[config.mk]
export PLATFORM = asap7
export DESIGN_NAME = mem_arbiter
export DESIGN_NICKNAME = d
export VERILOG_FILES = /design/src/rtl/mem_arbiter.sv
export SDC_FILE = /design/constraint.sdc
export NUM_CORES = 1
export LEC_CHECK = 0
export BUFFER_PORTS_ARGS = -buffer_cell BUFx2_ASAP7_75t_R
export CORE_AREA = 1 1 15.4 15.6
export CORNER = BC
export CTS_CLUSTER_SIZE = 40
export DETAILED_ROUTE_END_ITERATION = 8
export DIE_AREA = 0 0 16.4 16.6
export PLACE_DENSITY = 0.79
export SLEW_MARGIN = 20
export SYNTH_ARGS = -nofsm -noshare
export SYNTH_HDL_FRONTEND = slang
export SYNTH_SLANG_ARGS = --single-unit
[constraint.sdc]
# times in ps, capacitances in fF
create_clock -name CLK -period 470 [get_ports CLK]
set_input_delay 47 -clock CLK [delete_from_list [all_inputs] [get_ports CLK]]
set_output_delay 47 -clock CLK [all_outputs]
set_load 10 [all_outputs]
[src/rtl/mem_arbiter.sv]
// Single-port RAM arbiter: data requests beat fetches, one access in flight, hit pulses one cycle after ACCESS.
// Latency >= 2 cycles per access; requesters hold requests until their hit, the RAM throttles via ramstate.
module mem_arbiter #(
    parameter int          TIMEOUT  = 15,
    parameter logic [31:0] ERR_WORD = 32'hBAD1BAD1
) (
    input  logic        CLK,
    input  logic        nRST,
    input  logic        iREN,
    input  logic [31:0] iaddr,
    input  logic        dREN,
    input  logic        dWEN,
    input  logic [31:0] daddr,
    input  logic [31:0] dstore,
    input  logic        halt,
    input  logic [1:0]  ramstate,
    input  logic [31:0] ramload,
    output logic        ihit,
    output logic        dhit,
    output logic [31:0] iload,
    output logic [31:0] dload,
    output logic        ramREN,
    output logic        ramWEN,
    output logic [31:0] ramaddr,
    output logic [31:0] ramstore,
    output logic        err,
    output logic        halted
);

    typedef enum logic [2:0] {
        S_IDLE,
        S_DATA,
        S_INSTR,
        S_DONE,
        S_HALTED
    } state_t;

    localparam logic [1:0] RAM_ACCESS = 2'd2;
    localparam logic [1:0] RAM_ERROR  = 2'd3;
    localparam logic [3:0] CNT_LAST   = 4'(TIMEOUT - 1);

    state_t     r_state;
    logic       r_wr;
    logic [3:0] r_cnt;

    logic       w_in_access;
    logic       w_ok;
    logic       w_fail;

    assign w_in_access = (r_state == S_DATA) || (r_state == S_INSTR);
    assign w_ok        = (ramstate == RAM_ACCESS);
    assign w_fail      = !w_ok && ((ramstate == RAM_ERROR) || (r_cnt == CNT_LAST));

    always_ff @(posedge CLK or negedge nRST) begin
        if (!nRST) begin
            r_state  <= S_IDLE;
            r_wr     <= 1'b0;
            r_cnt    <= 4'd0;
            ihit     <= 1'b0;
            dhit     <= 1'b0;
            err      <= 1'b0;
            halted   <= 1'b0;
            ramREN   <= 1'b0;
            ramWEN   <= 1'b0;
            iload    <= 32'd0;
            dload    <= 32'd0;
            ramaddr  <= 32'd0;
            ramstore <= 32'd0;
        end else begin
            ihit <= 1'b0;
            dhit <= 1'b0;
            err  <= 1'b0;
            case (r_state)
                S_IDLE: begin
                    // halt only parks once no data request is outstanding
                    if (dREN || dWEN) begin
                        r_state  <= S_DATA;
                        r_wr     <= dWEN;
                        r_cnt    <= 4'd0;
                        ramaddr  <= daddr;
                        ramstore <= dstore;
                        ramREN   <= !dWEN;
                        ramWEN   <= dWEN;
                    end else if (halt) begin
                        r_state <= S_HALTED;
                        halted  <= 1'b1;
                    end else if (iREN) begin
                        r_state <= S_INSTR;
                        r_wr    <= 1'b0;
                        r_cnt   <= 4'd0;
                        ramaddr <= iaddr;
                        ramREN  <= 1'b1;
                        ramWEN  <= 1'b0;
                    end
                end
                S_DATA, S_INSTR: begin
                    r_cnt <= r_cnt + 4'd1;
                    if (w_ok || w_fail) begin
                        r_state <= S_DONE;
                        ramREN  <= 1'b0;
                        ramWEN  <= 1'b0;
                        err     <= w_fail;
                        if (r_state == S_INSTR) begin
                            ihit  <= 1'b1;
                            iload <= w_ok ? ramload : ERR_WORD;
                        end else begin
                            dhit <= 1'b1;
                            if (!r_wr) begin
                                dload <= w_ok ? ramload : ERR_WORD;
                            end
                        end
                    end
                end
                S_DONE: begin
                    r_state <= S_IDLE;
                end
                S_HALTED: begin
                    r_state <= S_HALTED;
                    ramREN  <= 1'b0;
                    ramWEN  <= 1'b0;
                    halted  <= 1'b1;
                end
                default: begin
                    r_state <= S_IDLE;
                end
            endcase
        end
    end

    logic w_unused;
    assign w_unused = w_in_access;

endmodule

[asap7_excerpts/config.mk]
# Some lines of asap7/config.mk
# A value set with ?= is a default, which the design's own settings replace.
export DONT_USE_CELLS          = *x1p*_ASAP7* *xp*_ASAP7*
export DONT_USE_CELLS          += SDF* ICG*
export IO_PLACER_H             ?= M4
export IO_PLACER_V             ?= M5
export PLACE_DENSITY ?= 0.60
export MIN_ROUTING_LAYER       ?= M2
export MIN_CLK_ROUTING_LAYER   ?= M4
export MAX_ROUTING_LAYER       ?= M7
[asap7_excerpts/tech.lef]
# Some lines of asap7/lef/asap7_tech_1x_201209.lef
LAYER M1
  TYPE ROUTING ;
  DIRECTION VERTICAL ;
  PITCH 0.036 ;
  WIDTH 0.018 ;
END M1
LAYER M2
  TYPE ROUTING ;
  DIRECTION HORIZONTAL ;
  WIDTH 0.018 ;
  PITCH 0.045 0.036 ;
END M2
LAYER M3
  TYPE ROUTING ;
  DIRECTION VERTICAL ;
  PITCH 0.036 ;
  WIDTH 0.018 ;
END M3
LAYER M4
  TYPE ROUTING ;
  DIRECTION HORIZONTAL ;
  PITCH 0.048 ;
  WIDTH 0.024 ;
END M4
LAYER M5
  TYPE ROUTING ;
  DIRECTION VERTICAL ;
  PITCH 0.048 ;
  WIDTH 0.024 ;
END M5
LAYER M6
  TYPE ROUTING ;
  DIRECTION HORIZONTAL ;
  PITCH 0.064 ;
  WIDTH 0.032 ;
END M6
LAYER M7
  TYPE ROUTING ;
  DIRECTION VERTICAL ;
  PITCH 0.064 ;
  WIDTH 0.032 ;
  TYPE ROUTING ;
  DIRECTION VERTICAL ;
END M7
# Some lines of asap7/lef/asap7sc7p5t_28_R_1x_220121a.lef
SITE asap7sc7p5t
  CLASS CORE ;
  SIZE 0.054 BY 0.270 ;
END asap7sc7p5t
[asap7_excerpts/setRC.tcl]
# Some lines of asap7/setRC.tcl
# kohm/um and fF/um, for estimates until the routed wires are extracted.
set_layer_rc -layer M2 -resistance 4.62311E-02 -capacitance 1.84542E-01
set_layer_rc -layer M3 -resistance 3.63251E-02 -capacitance 1.53955E-01
set_layer_rc -layer M4 -resistance 2.03083E-02 -capacitance 1.89434E-01
set_layer_rc -layer M5 -resistance 1.93005E-02 -capacitance 1.71593E-01
set_layer_rc -layer M6 -resistance 1.18619E-02 -capacitance 1.76146E-01
set_layer_rc -layer M7 -resistance 1.25311E-02 -capacitance 1.47030E-01
set_wire_rc -signal -resistance 3.23151E-02 -capacitance 1.73323E-01
set_wire_rc -clock -resistance 5.13971E-02 -capacitance 1.44549E-01
[asap7_excerpts/cells.lib]
/* Parts of the Liberty data used for synthesis and timing (excerpt, values as in the source).
   Cells: for some kinds of gate, the type with the most instances after synthesis of run 1. Some
   cells of the worst setup path after synthesis of run 1 are included. Some of that path's arcs
   have their delay table, with only the index points near the path's slews and loads. Of an arc's
   conditions, only those that set its delay on the path are kept. The other tables are samples, cut
   to their first index points. All files have the units and conditions of the first. Everything
   else is left out. */
/* asap7/lib/NLDM/asap7sc7p5t_AO_RVT_FF_nldm_211120.lib.gz */
library (asap7sc7p5t_AO_RVT_FF_nldm_211120) {
  delay_model : table_lookup;
  capacitive_load_unit (1,ff);
  leakage_power_unit : "1pW";
  time_unit : "1ps";
  voltage_unit : "1V";
  nom_temperature : 0;
  nom_voltage : 0.77;
  operating_conditions (PVT_0P77V_0C) {
    process : 1;
    temperature : 0;
    voltage : 0.77;
  }
  lu_table_template (delay_template_7x7_x1) {
    variable_1 : input_net_transition;
    variable_2 : total_output_net_capacitance;
  }
  power_lut_template (power_template_7x7_x1) {
    variable_1 : input_transition_time;
    variable_2 : total_output_net_capacitance;
  }
  cell (AO21x1_ASAP7_75t_R) {
    area : 0.08748;
    leakage_power () {
      value : 82.0151;
    }
    pin (Y) {
      direction : output;
      function : "(A1 * A2) + (B)";
      timing () {
        related_pin : "B";
        timing_sense : positive_unate;
        timing_type : combinational;
        when : "(!A1 * A2)";
        cell_rise (delay_template_7x7_x1) {
          index_1 ("5, 10, 20");
          index_2 ("0.72, 1.44, 2.88");
          values ( \
            "10.343, 12.4777, 16.3956", \
            "11.8318, 13.9384, 17.8686", \
            "13.9533, 16.1035, 20.0729" \
          );
        }
      }
      internal_power () {
        related_pin : "B";
        when : "(!A1 * !A2)";
        rise_power (power_template_7x7_x1) {
          index_1 ("5, 10, 20");
          index_2 ("0.72, 1.44, 2.88");
          values ( \
            "0.124563, 0.130423, 0.135505", \
            "0.118582, 0.123404, 0.128664", \
            "0.11508, 0.119451, 0.125006" \
          );
        }
      }
    }
    pin (A1) {
      direction : input;
      capacitance : 0.620008;
      rise_capacitance : 0.620008;
      fall_capacitance : 0.611597;
    }
    pin (A2) {
      direction : input;
      capacitance : 0.634173;
      rise_capacitance : 0.634173;
      fall_capacitance : 0.634001;
    }
    pin (B) {
      direction : input;
      capacitance : 0.634463;
      rise_capacitance : 0.626818;
      fall_capacitance : 0.634463;
    }
  }
}
/* asap7/lib/NLDM/asap7sc7p5t_INVBUF_RVT_FF_nldm_220122.lib.gz */
library (asap7sc7p5t_INVBUF_RVT_FF_nldm_211120) {
  lu_table_template (delay_template_7x7_x1) {
    variable_1 : input_net_transition;
    variable_2 : total_output_net_capacitance;
  }
  cell (BUFx2_ASAP7_75t_R) {
    area : 0.0729;
    pin (Y) {
      direction : output;
      function : "A";
      timing () {
        related_pin : "A";
        timing_sense : positive_unate;
        timing_type : combinational;
        cell_rise (delay_template_7x7_x1) {
          index_1 ("20, 40, 80");
          index_2 ("5.76, 11.52");
          values ( \
            "23.4934, 31.2509", \
            "27.2907, 35.1222", \
            "32.3042, 40.0777" \
          );
        }
      }
    }
    pin (A) {
      direction : input;
      capacitance : 0.577042;
      rise_capacitance : 0.577042;
      fall_capacitance : 0.576706;
    }
  }
  cell (INVx1_ASAP7_75t_R) {
    area : 0.04374;
    leakage_power () {
      value : 32.6162;
    }
    pin (Y) {
      direction : output;
      function : "!A";
      timing () {
        related_pin : "A";
        timing_sense : negative_unate;
        timing_type : combinational;
        cell_rise (delay_template_7x7_x1) {
          index_1 ("20, 40");
          index_2 ("0.72, 1.44, 2.88, 5.76");
          values ( \
            "8.68634, 11.5546, 16.0743, 23.6779", \
            "11.5826, 15.3862, 21.4407, 30.6086" \
          );
        }
      }
    }
    pin (A) {
      direction : input;
      capacitance : 0.683716;
      rise_capacitance : 0.683678;
      fall_capacitance : 0.683716;
    }
  }
}
/* asap7/lib/NLDM/asap7sc7p5t_SIMPLE_RVT_FF_nldm_211120.lib.gz */
library (asap7sc7p5t_SIMPLE_RVT_FF_nldm_250407) {
  lu_table_template (delay_template_7x7) {
    variable_1 : input_net_transition;
    variable_2 : total_output_net_capacitance;
  }
  cell (AND4x1_ASAP7_75t_R) {
    area : 0.10206;
    pin (Y) {
      direction : output;
      function : "(A * B * C * D)";
      timing () {
        related_pin : "C";
        timing_sense : positive_unate;
        timing_type : combinational;
        cell_rise (delay_template_7x7) {
          index_1 ("5, 10, 20");
          index_2 ("2.88, 5.76");
          values ( \
            "28.9572, 37.3467", \
            "29.7015, 38.0986", \
            "31.1271, 39.5331" \
          );
        }
      }
      timing () {
        related_pin : "D";
        timing_sense : positive_unate;
        timing_type : combinational;
        cell_rise (delay_template_7x7) {
          index_1 ("20, 40");
          index_2 ("0.72, 1.44");
          values ( \
            "23.1777, 26.0617", \
            "24.6138, 27.5692" \
          );
        }
      }
    }
    pin (A) {
      direction : input;
      capacitance : 0.65759;
      rise_capacitance : 0.656388;
      fall_capacitance : 0.65759;
    }
    pin (B) {
      direction : input;
      capacitance : 0.613859;
      rise_capacitance : 0.613859;
      fall_capacitance : 0.603316;
    }
    pin (C) {
      direction : input;
      capacitance : 0.612111;
      rise_capacitance : 0.612111;
      fall_capacitance : 0.600632;
    }
    pin (D) {
      direction : input;
      capacitance : 0.630056;
      rise_capacitance : 0.630056;
      fall_capacitance : 0.617848;
    }
  }
}
/* asap7/lib/NLDM/asap7sc7p5t_SEQ_RVT_FF_nldm_220123.lib */
library (asap7sc7p5t_SEQ_RVT_FF_nldm_220123) {
  lu_table_template (delay_template_7x7) {
    variable_1 : input_net_transition;
    variable_2 : total_output_net_capacitance;
  }
  power_lut_template (passive_power_template_7x1) {
    variable_1 : input_transition_time;
  }
  cell (DFFASRHQNx1_ASAP7_75t_R) {
    area : 0.37908;
    leakage_power () {
      value : 190.671;
    }
    pin (QN) {
      direction : output;
      function : "IQN";
      timing () {
        related_pin : "CLK";
        timing_sense : non_unate;
        timing_type : rising_edge;
        cell_fall (delay_template_7x7) {
          index_1 ("5, 10");
          index_2 ("1.44, 2.88, 5.76, 11.52");
          values ( \
            "40.4407, 46.7566, 56.3899, 71.9257", \
            "41.9779, 48.2945, 57.9249, 73.4601" \
          );
        }
      }
    }
    pin (CLK) {
      direction : input;
      capacitance : 0.503152;
      rise_capacitance : 0.503152;
      fall_capacitance : 0.502958;
      internal_power () {
        when : "(!D * !RESETN * !SETN * !QN)";
        rise_power (passive_power_template_7x1) {
          index_1 ("5, 10");
          values ( \
            "0.3345, 0.32966" \
          );
        }
      }
    }
    pin (D) {
      direction : input;
      capacitance : 0.623429;
      rise_capacitance : 0.623429;
      fall_capacitance : 0.620511;
    }
    pin (RESETN) {
      direction : input;
      capacitance : 0.802909;
      rise_capacitance : 0.802909;
      fall_capacitance : 0.800303;
    }
    pin (SETN) {
      direction : input;
      capacitance : 1.16446;
      rise_capacitance : 1.16211;
      fall_capacitance : 1.16446;
    }
    ff (IQN,IQNN) {
      clear : "!SETN";
      clocked_on : "CLK";
      next_state : "!D";
      preset : "!RESETN";
    }
  }
}
== After elaboration in Yosys (flattened, before gate mapping) ==
Cells that the tools add are included.

* Register bits: 142
* Bits of input ports: 136
* Output and inout bits: 134
* Word-level logic and storage cells: 82

* Add/subtract/negate cells: 1
* Equal/unequal tests: 13
* Muxes and demuxes: 33
* Bitwise operators: 2
* Reduce and logical (&&, ||, !) cells: 20

{| class="wikitable"
|+ Operator list
! kind !! count
|-
| 32-bit two-way mux || 4
|-
| 1-bit two-way mux || 17
|-
| 3-bit two-way mux || 4
|-
| 4-bit two-way mux || 3
|-
| 3-bit AND reduction || 4
|-
| 3-bit one-hot mux with 3 select lines || 1
|-
| 4-bit one-hot mux with 2 select lines || 1
|-
| 4-bit AND reduction || 2
|-
| 2-bit inequality test (second input constant) || 3
|-
| 3-bit inequality test (second input constant) || 2
|-
| 1-bit one-hot mux with 3 select lines || 2
|-
| 2-bit nonzero test || 3
|-
| 4-bit by 1-bit adder with 4-bit output (second input constant) || 1
|-
| 2-bit equality test (second input constant) || 2
|-
| 4-bit equality test (second input constant) || 1
|-
| 4-bit inequality test (second input constant) || 1
|-
| 2-bit AND reduction || 2
|-
| 3-bit by 1-bit equality test with 1-bit output (second input constant) || 1
|-
| 3-bit by 2-bit equality test with 1-bit output (second input constant) || 1
|-
| 3-bit equality test (second input constant) || 1
|-
| 3-bit zero test || 1
|-
| 1-bit logical OR || 3
|-
| 3-bit nonzero test || 1
|-
| 1-bit zero test || 2
|-
| other kinds (5) || 6
|}

== Logic depth before layout (Yosys ltp) ==
Gate-level depths: netlist of run 1.

* Depth in word-level cells: 6
* Mapped depth: 7
* Gate-level depth less buffers: 4

== Worst setup path before layout of run 1 ==
OpenSTA, ideal clock, no wires.

* Path kind: register -> register
* Start point: register r_state[0]
* End point: register dload[10]
* Library setup time: 14.8 ps
* Arrival: 160.0 ps
* Required time: 455.2 ps
* Path slack: 295.1 ps
* Stages on the path, launching flop included: 6
* Buffers on the path: 1
* Clock period less this slack: 174.9 ps
* Cells stage by stage: DFFASRHQNx1 INVx1 AND4x1 BUFx2 AND4x1 AO21x1

* Word-level cells in the longest chain between the ends: 3
* Elaborated cells between the ends (all ways): 5
* Classes of those cells: eq/ne: 2; bitwise: 1; reduce/logical: 2

{| class="wikitable"
|+ Ends and longest elaborated chain
! element !! line !! text
|-
| start: declaration || 42 || <nowiki>state_t r_state;</nowiki>
|-
| start signal: assignment || 56 || <nowiki>r_state <= S_IDLE;</nowiki>
|-
| start signal: assignment || 77 || <nowiki>r_state <= S_DATA;</nowiki>
|-
| start signal: assignment || 85 || <nowiki>r_state <= S_HALTED;</nowiki>
|-
| 3-bit by 1-bit equality test with 1-bit output or 3-bit by 2-bit equality test with 1-bit output (tied branches) || 73, 103 ||
|-
| 2-bit OR reduction or 1-bit NOT (tied branches) || n/a ||
|-
| 4-bit AND reduction (no source line) * || n/a ||
|-
| end signal: assignment || 109 || <nowiki>dload <= w_ok ? ramload : ERR_WORD;</nowiki>
|-
| end: declaration || 21 || <nowiki>output logic [31:0] dload,</nowiki>
|}

Mark *: on every way between the ends. The rest lies on a longest branch, timed or not.
A chain may end at the register's enable or synchronous reset.

== Worst setup path in the final report of run 1 ==
* Start point: register r_state[2]
* End point: register ramstore[10]

* Word-level cells in the longest chain between the ends: 2

{| class="wikitable"
|+ Ends and longest elaborated chain
! element !! line !! text
|-
| 3-bit zero test || 73 || <nowiki>case (r_state)</nowiki>
|-
| 2-bit AND reduction (no source line) || n/a ||
|-
| end signal: assignment || 81 || <nowiki>ramstore <= dstore;</nowiki>
|-
| end: declaration || 25 || <nowiki>output logic [31:0] ramstore,</nowiki>
|}

No other way between the ends.

== Use of the excerpt's cells after synthesis of run 1 ==
{| class="wikitable"
|+ Cells by type
! cell type !! count !! area (um^2)
|-
| INVx1 || 164 || 7.173
|-
| DFFASRHQNx1 || 142 || 53.829
|-
| AO21x1 || 130 || 11.372
|-
| AND4x1 || 66 || 6.736
|-
| BUFx2 || 37 || 2.697
|-
| other types (21) || 189 || 19.275
|-
| total || 728 || 101.083
|}

== Cell delays on the worst setup path before layout of run 1 ==
OpenSTA, ideal clock, no wires.

* Path kind: register -> register
* Clock arrival at the launching flip-flop: 0.0 ps

{| class="wikitable"
|+ Arc by arc
! cell type !! timing arc !! transitions !! slew at the input (ps) !! fanout !! load capacitance (fF) !! cell delay (ps)
|-
| DFFASRHQNx1 || CLK to QN || rise to fall || 0.0 || 6 || 4.09 || 49.3
|-
| INVx1 || A to Y || fall to rise || 32.6 || 3 || 1.88 || 15.7
|-
| AND4x1 || C to Y || rise to rise || 19.3 || 6 || 4.07 || 34.5
|-
| BUFx2 || A to Y || rise to rise || 30.1 || 10 || 6.30 || 26.1
|-
| AND4x1 || D to Y || rise to rise || 22.0 || 1 || 0.63 || 22.9
|-
| AO21x1 || B to Y || rise to rise || 10.0 || 1 || 0.62 || 11.5
|}

* Arrival: 160.0 ps
* Required time: 455.2 ps
* Path slack: 295.1 ps

==> impl_metrics.json, run 1 <==
{
  "grt_start_max_net_pins": 92,
  "yosysSeqAreaShare": 0.533,
  "synth_top_area_share": 0.533,
  "antenna_cells": 0,
  "wl_m3_um": 1050,
  "max_stage_delay_ps": 98,
  "num_io_pins": 270,
  "dr.pass1.iters": 3,
  "crit_slowest_cell": "AND2x2",
  "period_needed_ps": 294,
  "syn_to_final_growth_pct": 32.6,
  "cts.path.max_buffers": 2,
  "clock-root-buffer": "BUFx4",
  "setup_viol": 0,
  "synth_top_cell_by_area": "DFFASRHQNx1",
  "first_global_vias": 7314,
  "dieArea_um2": 272,
  "leakage_uw": 0.0638,
  "ir_drop_mv": 5.58,
  "clkTransAtPathRegs_ps": 12,
  "placed_cell_area_um2": 126,
  "clock_latency_ps": 62,
  "cts_sinks": 142,
  "dieWidth_um": 16.4,
  "timing.reg2reg.worst_path_depth": 5,
  "rsz0062_at_grt": "false",
  "setup_tns_ps": 0,
  "reg2reg_from": "r_state[2]",
  "powerDensity_nw_per_um2": 21800,
  "place_hpwl_um": 1680,
  "status": "finished, final reports clean",
  "synth.area.top_cells": "DFFASRHQNx1, AO21x1, INVx1, AND4x1, AOI21x1",
  "cts_buffers": 17,
  "ant_nets": 0,
  "synth_cell_type_count": 26,
  "regArea_um2": 53.8,
  "m2_length_um": 793,
  "cts-htree-levels": 4,
  "grt_usage": 0.103,
  "multi_input_area_um2": 35.6,
  "cts_setup_buffers": 0,
  "ys_warn_count": 1,
  "holdCritPathClass": "in2async",
  "die_h_um": 16.6,
  "critical_path_class": "reg2reg",
  "vias_per_cell": 6.25,
  "reg2reg_to": "ramstore[10]",
  "worst_ep_arrival_time_ps": 350,
  "slew_headroom": 0.243,
  "critPathMaxFanout": 65,
  "critPathLaunchType": "flop",
  "fin_nets": 1285,
  "core_area_um2": 206,
  "finalHoldViolations": 0,
  "startpoint": "r_state[2]",
  "cts_tree": "built",
  "ys_seq_elements": 142,
  "drt-total-wl_um": 2330,
  "postSynthCellCount": 728,
  "fillers": 1114,
  "fmax_mhz": 3400,
  "drv_slew": 0,
  "vias": 7924,
  "rows": 53,
  "start_util": 0.492,
  "synth.avg_cell_area_um2": 0.139,
  "layout_common_cells": "BUFx2, INVx1, DFFASRHQNx1, TIEHIx1, AO21x1",
  "crit_path_end": "ramstore[10]",
  "portBuffers": 269,
  "gp_congestion": 0.577,
  "cts_resized": 0,
  "fin_area_um2": 134,
  "finalPower_uw": 2920,
  "drive_gt1_frac": 0.363,
  "wl_per_cell_um": 1.84,
  "worstPathCellList": "AND3x1 > BUFx3 > AND2x2 > NOR2x1 > AO21x1",
  "mostFrequentLayoutCell": "BUFx2",
  "dr_wl_m4_um": 367,
  "postLayoutCoreUtil": 0.652,
  "synth_area_um2": 101,
  "drc_errors": 0,
  "grt_first_pass_wirelength_um": 3650,
  "grt_overflow_total": 0,
  "skew_ps": 4.13,
  "max-cap-violations": 0,
  "cp-end-kind": "flop",
  "critPathRequiredTime_ps": 526,
  "fin_crit_sh": 0.626,
  "drt_first_iter_violations": 240,
  "worst_pin_slew_ps": 242,
  "ff2ff_setup_slack_ps": 176
}
critical path, delay by kind of cell (launching register included):
family                 cells  cell delay [ps]
buffers and inverters      1               36
DFF                        1               59
and+or+nand+nor            3              143
AOI/OAI and AO/OA          1               20
report_power, final:
part           leakage [µW]  internal (µW)  switching (µW)
clock               0.00422            229             195
combinational        0.0429            527            1110
sequential           0.0167            740             122
timing repair:
action | CTS | global route
endpoints found under the setup margin | 0 | 0
hold buffers | 33 | 2
endpoints found under the hold margin | 33 | 7
final cells by class:
class / count / share of cell area
Timing Repair Buffer: 313 / 0.175
Inverter: 164 / 0.0535
Clock buffer: 19 / 0.0270
Tap cell: 106 / 0.0231
Multi-Input combinational cell: 369 / 0.266
Sequential cell: 142 / 0.402
Tie cell: 142 / 0.0463
Clock inverter: 12 / 0.00805
flip-flops by register name, indices dropped and copies added, names as in the netlist:
name and count:
ihit 1, ramREN 1, iload 32, ramWEN 1
r_cnt 4, r_state 3, dload 32, err 1
dhit 1, r_wr 1, halted 1, ramstore 32
ramaddr 32
routing by layer:
metal,GRT usage,up-vias,share of wire
M7,0,-,0
M1,-,3044,-
M4,0.0620,140,0.16
M3,0.184,600,0.45
M2,0.233,4140,0.34
M6,0,0,0
M5,0.0364,0,0.053
kinds of logic (layout without fill, tap and decap cells):
logic type | Yosys count | after routing | share of synthesized area
other cells | 1 | 142 | 0.000433
simple gates | 156 | 156 | 0.146
flops | 142 | 142 | 0.533
compound gates | 212 | 212 | 0.205
buf+inv | 216 | 508 | 0.115
xor+xnor | 1 | 1 | 0.00159
worst min-delay path by stage:
stage / endpoint / slack (ps) / cells after the start
4_1_cts: ramREN / 4 / 3
3_5_place_dp: ramWEN / 39 / 1
3_3_place_gp: dload[15] / 39 / 1
5_1_grt: ramstore[7] / 2 / 3
6_report: ramstore[9] / 5 / 3
2_1_floorplan: dhit / 30 / 0
metrics by stage:
step / instances / hold WS (ps) / setup WS [ps]
6_report: 1267 / 4.63 / 176
4_1_cts: 1263 / 4.19 / 185
2_1_floorplan: 869 / 30.1 / 295
5_1_grt: 1267 / 2.14 / 168
3_5_place_dp: 1199 / 38.9 / 174
3_3_place_gp: 1199 / 39.0 / 175
synthesized netlist by cell type:
cell type / count
AND2x2: 34
AND3x1: 6
AND4x1: 66
AO211x2: 1
AO21x1: 130
AO21x2: 1
AO31x2: 1
AO32x1: 2
AOI21x1: 37
BUFx2: 37
BUFx3: 8
BUFx6f: 7
DFFASRHQNx1: 142
INVx1: 164
NAND2x1: 6
NAND2x2: 1
NOR2x1: 35
OA211x2: 2
OA21x2: 32
OAI21x1: 4
OAI22x1: 2
OR2x2: 4
OR3x1: 1
OR4x1: 3
TIEHIx1: 1
XOR2x2: 1
No activity file was read; power rests on OpenSTA's default activity.
==> run 2: changes to the inputs <==
CORE_AREA = 1 1 15.8 16   (was 1 1 15.4 15.6)
DIE_AREA = 0 0 16.8 17   (was 0 0 16.4 16.6)
clock period = 240 ps   (was 470 ps; I/O delays follow)
==> run 2 against run 1 <==
Against the previous run: worst setup slack got worse by 140 ps; final area is 11% higher; hold slack worse by 3.6 ps; combinational power increased by 110%; count of clock-buffer cells in the layout is 2 higher; largest cell class unchanged.
==> impl_metrics.json, run 2 (same netlist as run 1, synthesis figures left out) <==
{
  "antenna_cells": 0,
  "postLayoutCoreUtil": 0.677,
  "drive_gt1_frac": 0.450,
  "critical_path_class": "reg2reg",
  "syn_to_final_growth_pct": 46.6,
  "place_hpwl_um": 1800,
  "drc_errors": 0,
  "fin_area_um2": 148,
  "rows": 55,
  "place_ws_ps": 46.0,
  "portBuffers": 269,
  "cts_tree": "built",
  "dr_wl_m4_um": 392,
  "setup_tns_ps": 0,
  "setup_viol": 0,
  "vias_per_cell": 6.15,
  "start_util": 0.462,
  "grt_first_pass_wirelength_um": 4140,
  "grt_usage": 0.112,
  "clock-root-buffer": "BUFx4",
  "cts.path.max_buffers": 2,
  "wl_m3_um": 1280,
  "powerDensity_nw_per_um2": 40500,
  "fin_nets": 1470,
  "grt_overflow_total": 0,
  "critPathLaunchType": "flop",
  "critPathMaxFanout": 28,
  "rsz0062_at_grt": "false",
  "ant_nets": 0,
  "layout_common_cells": "BUFx2, INVx1, DFFASRHQNx1, TIEHIx1, AO21x1",
  "fin_crit_sh": 0.866,
  "finalPower_uw": 6000,
  "critPathRequiredTime_ps": 296,
  "drv_slew": 0,
  "m2_length_um": 845,
  "gp_congestion": 0.578,
  "ir_drop_mv": 11.4,
  "clkTransAtPathRegs_ps": 11,
  "drt-total-wl_um": 2650,
  "status": "finished, final reports clean",
  "max-cap-violations": 0,
  "placed_cell_area_um2": 128,
  "grt_start_max_net_pins": 65,
  "die_h_um": 17,
  "finalHoldViolations": 0,
  "core_area_um2": 219,
  "drt_first_iter_violations": 216,
  "worst_ep_arrival_time_ps": 264,
  "dieWidth_um": 16.8,
  "wl_per_cell_um": 1.82,
  "cts_sinks": 142,
  "dr.pass1.iters": 4,
  "clock_latency_ps": 62,
  "period_needed_ps": 208,
  "num_io_pins": 270,
  "fmax_mhz": 4810,
  "cp-end-kind": "flop",
  "dieArea_um2": 286,
  "skew_ps": 4.09,
  "vias": 8948,
  "mostFrequentLayoutCell": "BUFx2",
  "cts-htree-levels": 4,
  "worst_pin_slew_ps": 167,
  "first_global_vias": 8580,
  "holdCritPathClass": "in2async",
  "worst_slack_ps": 32.1,
  "cts_buffers": 17,
  "cts_setup_buffers": 0,
  "leakage_uw": 0.0729,
  "slew_headroom": 0.479
}
-- run 2: cell types whose count changed in the layout (fill, tap and decap cells not counted), sizes merged --
cell  before  now
BUF      332  519
INV      176  174
-- run 2: stage by stage --
| stage | std cells | hold slack, ps |
|---|---|---|
| after global placement | 1215 | 34.6 |
| after global routing | 1456 | 0.393 |
| after detailed placement | 1215 | 35.5 |
| final | 1456 | 1.04 |
| after floorplan | 869 | 7.10 |
| after CTS | 1446 | 0.00238 |
-- run 2: cell type report --
class / instances / area [µm²]
clock buffers: 21 / 4.08
clock inverters: 10 / 0.933
fillers: 1058 / 70.7
inverters: 164 / 7.17
multi-input cells: 369 / 35.6
flip-flops and latches: 142 / 53.8
well taps: 110 / 3.21
tie cells: 142 / 6.21
repair buffers: 498 / 37.1
-- run 2: what timing repair did --
| item | in CTS | in global routing |
|---|---|---|
| hold buffers | 200 | 10 |
| resized for setup | 0 | 0 |
| endpoints found under the hold margin | 177 | 6 |
-- run 2: power by group --
group	total [µW]	internal (µW)	switching [µW]
sequential	1690	1450	244
combinational	3420	1190	2230
clock	879	500	379
total	6000	3140	2860
-- run 2: per-layer routing --
layer  vias up  global-route usage
M1        3414                   -
M2        4649               0.237
M3         741               0.225
M4         142              0.0543
M5           2              0.0347
M6           0                   0
M7           -                   0
-- run 2: worst paths after layout --
check,from,endpoint,cells past startpoint,slack [ps]
setup reg to reg,r_state[2],ramstore[11],6,32
setup / recovery,r_state[2],ramstore[11],6,32
max in group asynchronous,nRST,ramaddr[12],4,168
hold / removal,nRST,iload[12],4,1
hold reg to reg,dload[25],dload[25],1,39
min in group CLK,iaddr[31],ramaddr[31],4,2
-- run 2: worst max-delay path, cell delays in order, from the launching register on --
cell	delay, ps
DFFASRHQNx1	59
AND3x1	30
AND2x2	24
BUFx3	37
NOR2x1	14
AO21x1	18
BUFx2	14
